### config.mk
export PLATFORM = asap7
export DESIGN_NAME = seq_mul_shift_add
export DESIGN_NICKNAME = d
export VERILOG_FILES = /design/src/rtl/seq_mul_shift_add.sv
export SDC_FILE = /design/constraint.sdc
export NUM_CORES = 1
export LEC_CHECK = 0
export ABC_AREA = 1
export BUFFER_PORTS_ARGS = -buffer_cell BUFx4_ASAP7_75t_R
export CAP_MARGIN = 30
export CORE_UTILIZATION = 40
export CORNER = BC
export CTS_CLUSTER_DIAMETER = 20
export CTS_CLUSTER_SIZE = 10
export DETAILED_ROUTE_END_ITERATION = 10
export GPL_TIMING_DRIVEN = 0
export SETUP_SLACK_MARGIN = 30.0
export SLEW_MARGIN = 10
export SYNTH_ARGS = -nofsm -noshare
export SYNTH_HDL_FRONTEND = slang
export SYNTH_SLANG_ARGS = --single-unit
### constraint.sdc
# times in ps, capacitances in fF
create_clock -name clk -period 270 [get_ports clk]
set_input_delay 54 -clock clk [delete_from_list [all_inputs] [get_ports clk]]
set_output_delay 54 -clock clk [all_outputs]
set_load 1 [all_outputs]
### src/rtl/seq_mul_shift_add.sv
// seq_mul_shift_add
//   Multi-cycle shift-and-add multiplier. One partial product is folded into
//   the accumulator per clock, so a multiply takes B_WIDTH cycles in RUN plus
//   one cycle in DONE. A_WIDTH and B_WIDTH set the operand widths. SIGNED
//   selects unsigned (0) or two's-complement (1) operation at elaboration.
//
// Ports
//   clk      rising-edge clock
//   rst_n    asynchronous active-low reset
//   start    request, honoured only in IDLE or DONE
//   a        multiplicand, captured when start is accepted
//   b        multiplier, captured when start is accepted
//   busy     high while the iterations are running
//   done     one-cycle pulse when product has just been updated
//   product  result register, held until the next completion

module seq_mul_shift_add #(
  parameter int A_WIDTH = 5,
  parameter int B_WIDTH = 5,
  parameter int SIGNED  = 0
) (
  input  logic                       clk,
  input  logic                       rst_n,
  input  logic                       start,
  input  logic [A_WIDTH-1:0]         a,
  input  logic [B_WIDTH-1:0]         b,
  output logic                       busy,
  output logic                       done,
  output logic [A_WIDTH+B_WIDTH-1:0] product
);

  localparam int P_WIDTH = A_WIDTH + B_WIDTH;
  localparam int C_WIDTH = (B_WIDTH > 1) ? $clog2(B_WIDTH) : 1;
  localparam logic [C_WIDTH-1:0] LAST_COUNT = C_WIDTH'(B_WIDTH - 1);

  typedef enum logic [1:0] {
    IDLE = 2'd0,
    RUN  = 2'd1,
    DONE = 2'd2
  } state_t;

  state_t               state;
  state_t               state_next;
  logic                 load;
  logic                 step;
  logic                 last;
  logic [P_WIDTH-1:0]   ext_a;
  logic [P_WIDTH-1:0]   mcand;
  logic [B_WIDTH-1:0]   mplier;
  logic [P_WIDTH-1:0]   acc;
  logic [P_WIDTH-1:0]   addend;
  logic [P_WIDTH-1:0]   acc_next;
  logic [C_WIDTH-1:0]   count;

  // The multiplicand is widened once at capture time; in signed mode the
  // sign extension makes every shifted partial product correct modulo
  // 2^P_WIDTH.
  assign ext_a = (SIGNED != 0) ? {{B_WIDTH{a[A_WIDTH-1]}}, a}
                               : {{B_WIDTH{1'b0}}, a};

  // The multiplicand register is shifted left and the multiplier register
  // shifted right every iteration, so mcand already holds a << count and
  // mplier[0] is multiplier bit[count]; no barrel shifter is needed.
  // In signed mode the multiplier MSB carries negative weight, so the last
  // iteration subtracts its partial product instead of adding it.
  assign last     = (count == LAST_COUNT);
  assign addend   = mplier[0] ? mcand : '0;
  assign acc_next = ((SIGNED != 0) && last) ? (acc - addend) : (acc + addend);

  assign busy = (state == RUN);
  assign done = (state == DONE);

  // State register.
  always_ff @(posedge clk or negedge rst_n) begin
    if (!rst_n) begin
      state <= IDLE;
    end else begin
      state <= state_next;
    end
  end

  // Next-state logic and datapath controls. DONE accepts start exactly like
  // IDLE so that a held start gives back-to-back operation; start in RUN
  // is ignored.
  always_comb begin
    state_next = state;
    load       = 1'b0;
    step       = 1'b0;
    case (state)
      IDLE: begin
        if (start) begin
          load       = 1'b1;
          state_next = RUN;
        end
      end
      RUN: begin
        step = 1'b1;
        if (last) begin
          state_next = DONE;
        end
      end
      DONE: begin
        if (start) begin
          load       = 1'b1;
          state_next = RUN;
        end else begin
          state_next = IDLE;
        end
      end
      default: begin
        state_next = IDLE;
      end
    endcase
  end

  // Datapath registers. product is only written on the final iteration, so
  // it holds the previous result throughout the next operation.
  always_ff @(posedge clk or negedge rst_n) begin
    if (!rst_n) begin
      mcand   <= '0;
      mplier  <= '0;
      acc     <= '0;
      count   <= '0;
      product <= '0;
    end else if (load) begin
      mcand  <= ext_a;
      mplier <= b;
      acc    <= '0;
      count  <= '0;
    end else if (step) begin
      acc    <= acc_next;
      mcand  <= mcand << 1;
      mplier <= mplier >> 1;
      count  <= last ? '0 : (count + C_WIDTH'(1));
      if (last) begin
        product <= acc_next;
      end
    end
  end

endmodule

* After elaboration in Yosys (flattened, before gate mapping)
Index checks and enable logic that the tools add are counted.
** Operators by class
- Add/subtract/negate cells :: 2
- Reductions and logical operators :: 5
- Bitwise operators :: 1
- Multiplexer cells :: 17
- Eq/ne operators :: 5
** Operator list (number)
- 10-bit two-way mux :: 5
- 10-bit adder :: 1
- 5-bit two-way mux :: 2
- 3-bit two-way mux :: 3
- 2-bit one-hot mux with 3 select lines :: 1
- 1-bit two-way mux :: 4
- 2-bit two-way mux :: 2
- 3-bit by 1-bit adder with 3-bit output, second input constant :: 1
- 3-bit == test, second input constant :: 1
- 3-bit AND reduction :: 1
- 2-bit by 1-bit == test with 1-bit output, second input constant :: 1
- 2-bit == test, second input constant :: 1
- 2-bit zero test :: 1
- 2-bit by 1-bit inequality test with 1-bit output, second input constant :: 1
- 2-bit inequality test, second input constant :: 1
- 2-bit AND reduction :: 1
- 2-bit nonzero test :: 1
- 2-bit OR reduction :: 1
- 1-bit NOT :: 1
** Word-level totals
- Input port bits :: 13
- Flip-flop bits (word level) :: 40
- Word-level logic and storage cells :: 36
- Output and inout bits :: 12

* Longest topological paths before layout
- Depth in word-level cells :: 5
- Mapped depth :: 10
- Gate-level depth less buffers :: 9

* Least setup slack after synthesis
Ideal clock, no wire load.
- Kind :: reg-to-reg
- Start :: reg mplier[0]
- End :: reg acc[8]
- Stages on the path, launching flop included :: 11
- Path buffers :: 1
- Slack :: 54.4 ps
- Arrival time :: 200.6 ps
- Required time :: 255.0 ps
- Period minus slack after synthesis :: 215.6 ps
- Cells stage by stage :: DFFASRHQNx1 -> BUFx12f -> NOR3x1 -> INVx1 -> FAx1 -> NAND2x1 -> AOI21x1 -> AOI21x1 -> OA21x2 -> OAI21x1 -> NAND2x1
** On the way
- Longest elaborated chain between the ends :: 4
** Ends and longest elaborated chain
- start: declaration :: RTL line 49 : logic [B_WIDTH-1:0] mplier;
- start signal: assignment :: RTL line 133 : mplier <= mplier >> 1;
- 10-bit two-way mux :: RTL line 67 : assign addend = mplier[0] ? mcand : '0;
- 10-bit adder :: RTL line 68 : assign acc_next = ((SIGNED != 0) && last) ? (acc - addend) : (acc + addend);
- 10-bit two-way mux :: RTL line 130 : end else if (step) begin
- 10-bit two-way mux :: RTL line 125 : end else if (load) begin
- end signal: assignment :: RTL line 131 : acc <= acc_next;
- end: declaration :: RTL line 50 : logic [P_WIDTH-1:0] acc;
No other way between the ends. The select of a mux whose other input is x is not followed.
A chain may end at the register's enable or synchronous reset.

* Final worst setup path
- Start :: reg state[1]
- End :: out busy
** On the way
- Longest elaborated chain between the ends :: 1
** Ends and longest elaborated chain
- start: declaration :: RTL line 42 : state_t state;
- start signal: assignment :: RTL line 78 : state <= state_next;
- 2-bit by 1-bit == test with 1-bit output :: RTL line 70 : assign busy = (state == RUN);
- end: declaration :: RTL line 27 : output logic busy,
No other way between the ends.

==> impl_metrics.tcl <==
set metrics [dict create \
    multi_input_area_um2 15.7 \
    grt_max_degree 41 \
    setup_viol 0 \
    status "completed" \
    timing.hold.ws_ps 19.9 \
    wl_m3_um 300 \
    p_int_uw 724 \
    fp.coreArea_um2 84.8 \
    seq_area_um2 15.2 \
    syn_inst 247 \
    p_per_area_mw_per_mm2 30200 \
    wire_per_inst_um 1.53 \
    postSynthAreaPerCell_um2 0.139 \
    clock_path_buffers 2 \
    yosysTopAreaCell "DFFASRHQNx1" \
    swShare_pct 43.0 \
    hold_viol 0 \
    grt_pass1_vias 2196 \
    clk_latency_ps 42 \
    cp-end-kind "primary output" \
    floorplan.initialDensity_pct 40.6 \
    cts_sinks 40 \
    synthTopCellsByArea "DFFASRHQNx1, INVx1, NOR2x1" \
    period_minus_slack_ps 235 \
    clk_pin_slew_ps 32 \
    n_antenna_cell 0 \
    critPathSlowestCell "DFFASRHQNx1" \
    netlist_area_um2 34.4 \
    grt_overflow_total 0 \
    worstPathRequired_ps 216 \
    wl_m4_um 45 \
    slew_headroom_pct 74.8 \
    seqPwrFrac_pct 32.5 \
    hold_path_class "in2async" \
    nNetsFinal 339 \
    crit_chain "BUFx6f, AND2x2, BUFx4f, BUFx6f, BUFx4" \
    combinationalPowerShare_pct 58.2 \
    placed_cell_area_um2 40.6 \
    fill_cells 472 \
    r2r_end "acc[9]$_DFFE_PN0P_" \
    layout-drive-gt1-share_pct 26.7 \
    cp_num_cells 5 \
    irDropWorstVdd_mv 5.51 \
    cap_violations 0 \
    cp_slowest_stage_delay_ps 47 \
    grt_use_total_pct 6.27 \
    wl_um 604 \
    power.leakage_uw 0.0202 \
    worstMarginPinSlew_ps 80.8 \
    drt_pass1_iterations 2 \
    r2r_start "mplier[0]$_DFFE_PN0P_" \
    switchingPower_uw 546 \
    skew_ps 4.46 \
    cp_num_buf_inv 4 \
    num_vias 2275 \
    maxUsedRoutingLayer "M5" \
    synth_top_area_share_pct 44.0 \
    die_area_um2 127 \
    drt_iter0_drc 36 \
    area_growth_pct 22.2 \
    max_clock_freq_ghz 4.26 \
    reg2regPathDepth 9 \
    htreeDepth 2 \
    critical_path_class "reg2out" \
    port_buffers 24 \
    finalCritPeriodShare_pct 87.0 \
    totalNegativeSetupSlack_ps 0 \
    viasPerCell 5.77 \
    r2r_setup_slack_ps 39 \
    cp.arrival_ps 181 \
    hpwl_um 451 \
    wl_m2_um 245 \
    critPathMaxFanout 10 \
    yosys.cell_types.count 32 \
    p_clk_share_pct 9.2 \
    cts_tree "done" \
    final-max-slew-violation-count 0 \
    ant_nets 0 \
    grt_pass1_wl_um 1000 \
    die_x_um 11.3 \
    fin_area_um2 42.1 \
    path_common_cell "BUFx6f" \
    rsz0062_at_grt "yes" \
    cts_root_buf "BUFx2" \
    yosysSeqAreaShare_pct 44.0 \
    total_power_uw 1270 \
    cts_buffers 5 \
    die_h_um 11.3 \
    gp_congestion 0.518 \
    synth_warnings 1 \
    path_delay_family "buffers and inverters" \
    cts_hold_buf 0 \
    boundaryPins 25 \
    ys_ff_latch 40 \
    rows 34 \
    cp-start-kind "flop" \
    drcViolationCount 0 \
]
==> worst max path at each step <==
stage | start | to | slack, ps
after CTS | state[1]$_DFFE_PN0P_ | busy | 31
final | state[1]$_DFFE_PN0P_ | busy | 35
after global routing | state[1]$_DFFE_PN0P_ | busy | 29
after global placement | mplier[0]$_DFFE_PN0P_ | product[8]$_DFFE_PN0P_ | 42
after floorplan | mplier[0]$_DFFE_PN0P_ | acc[8]$_DFFE_PN0P_ | 54
after detailed placement | mplier[0]$_DFFE_PN0P_ | product[8]$_DFFE_PN0P_ | 42
==> cells by family (layout without fill, tap and decap cells) <==
kind of cell / Yosys count / in the layout / synth area share [%]
and+or+nand+nor: 65 / 65 / 19.3
other: 1 / 40 / 0.127
buffers and inverters: 68 / 108 / 10.2
DFF: 40 / 40 / 44.0
AOI/OAI and AO/OA: 60 / 60 / 20.1
xor gates and xnor gates: 10 / 10 / 4.79
adders and majority gates: 3 / 3 / 1.36
==> synthesized netlist by cell type <==
| cell type | count |
|---|---|
| INVx1 | 54 |
| DFFASRHQNx1 | 40 |
| NOR2x1 | 22 |
| AO21x1 | 13 |
| OAI21x1 | 13 |
| AND3x1 | 12 |
| AO32x1 | 12 |
| AND2x2 | 8 |
| AO221x1 | 8 |
| AOI21x1 | 8 |
| NAND2x1 | 8 |
| XOR2x2 | 7 |
| BUFx2 | 6 |
| INVx2 | 5 |
| NOR2x2 | 5 |
| NAND2x2 | 3 |
| OAI22x1 | 3 |
| BUFx3 | 2 |
| MAJx2 | 2 |
| NOR3x1 | 2 |
| OA21x2 | 2 |
| XOR2x1 | 2 |
| AND2x4 | 1 |
| AO22x1 | 1 |
| BUFx12f | 1 |
| FAx1 | 1 |
| NAND3x1 | 1 |
| NOR3x2 | 1 |
| OR2x2 | 1 |
| OR3x2 | 1 |
| TIEHIx1 | 1 |
| XNOR2x1 | 1 |
==> area by class of cell <==
class | instances | area share, %
buffer | 9 | 2.43
clock buffer | 5 | 0.867
clock inverter | 3 | 0.624
inverter | 59 | 6.38
multi-input combinational | 138 | 37.3
sequential | 40 | 36.0
tap | 68 | 4.71
tie | 40 | 4.16
timing repair buffer | 32 | 7.49
==> power groups by stage <==
stage / Combinational [uW] / Sequential (uW) / Clock (uW)
6_report: 740 / 413 / 117
5_1_grt: 778 / 420 / 126
4_1_cts: 728 / 415 / 121
3_5_place_dp: 709 / 422 / 0
3_3_place_gp: 705 / 420 / 0
2_1_floorplan: 589 / 415 / 0
==> per-stage QoR <==
step           utilization, %  instances  worst slack [ps]
3_3_place_gp             47.9        378              42.4
3_5_place_dp             47.9        378              41.6
4_1_cts                  49.0        388              30.8
5_1_grt                  49.6        394              28.9
6_report                 49.6        394              35.0
2_1_floorplan               -        286              54.4
==> cell usage in the layout, fill, tap and decap left out, drive strengths merged, types with 11 or more instances in the layout <==
cell,n
INV,62
BUF,46
DFFASRHQN,40
TIEHI,40
NOR2,27
AO21,13
OAI21,13
AND3,12
AO32,12
NAND2,11
==> sequential cells by signal, indices dropped and copies added (netlist names) <==
signal / flops
acc: 10
mcand: 10
product: 10
mplier: 5
state: 2
count: 3
==> per-layer routing <==
layer | vias to the layer above | GRT usage [%]
M1 | 902 | -
M2 | 1264 | 14.3
M3 | 94 | 12.5
M4 | 15 | 2.32
M5 | 0 | 1.54
M6 | 0 | 0
M7 | - | 0
==> timing repair <==
item	CTS	global route
endpoints found under the setup margin	1	3
setup buffers	2	6
pin swaps	0	1
resized for setup	6	3
endpoints found under the hold margin	0	0
Note: power is estimated with default switching activity, not from simulation.
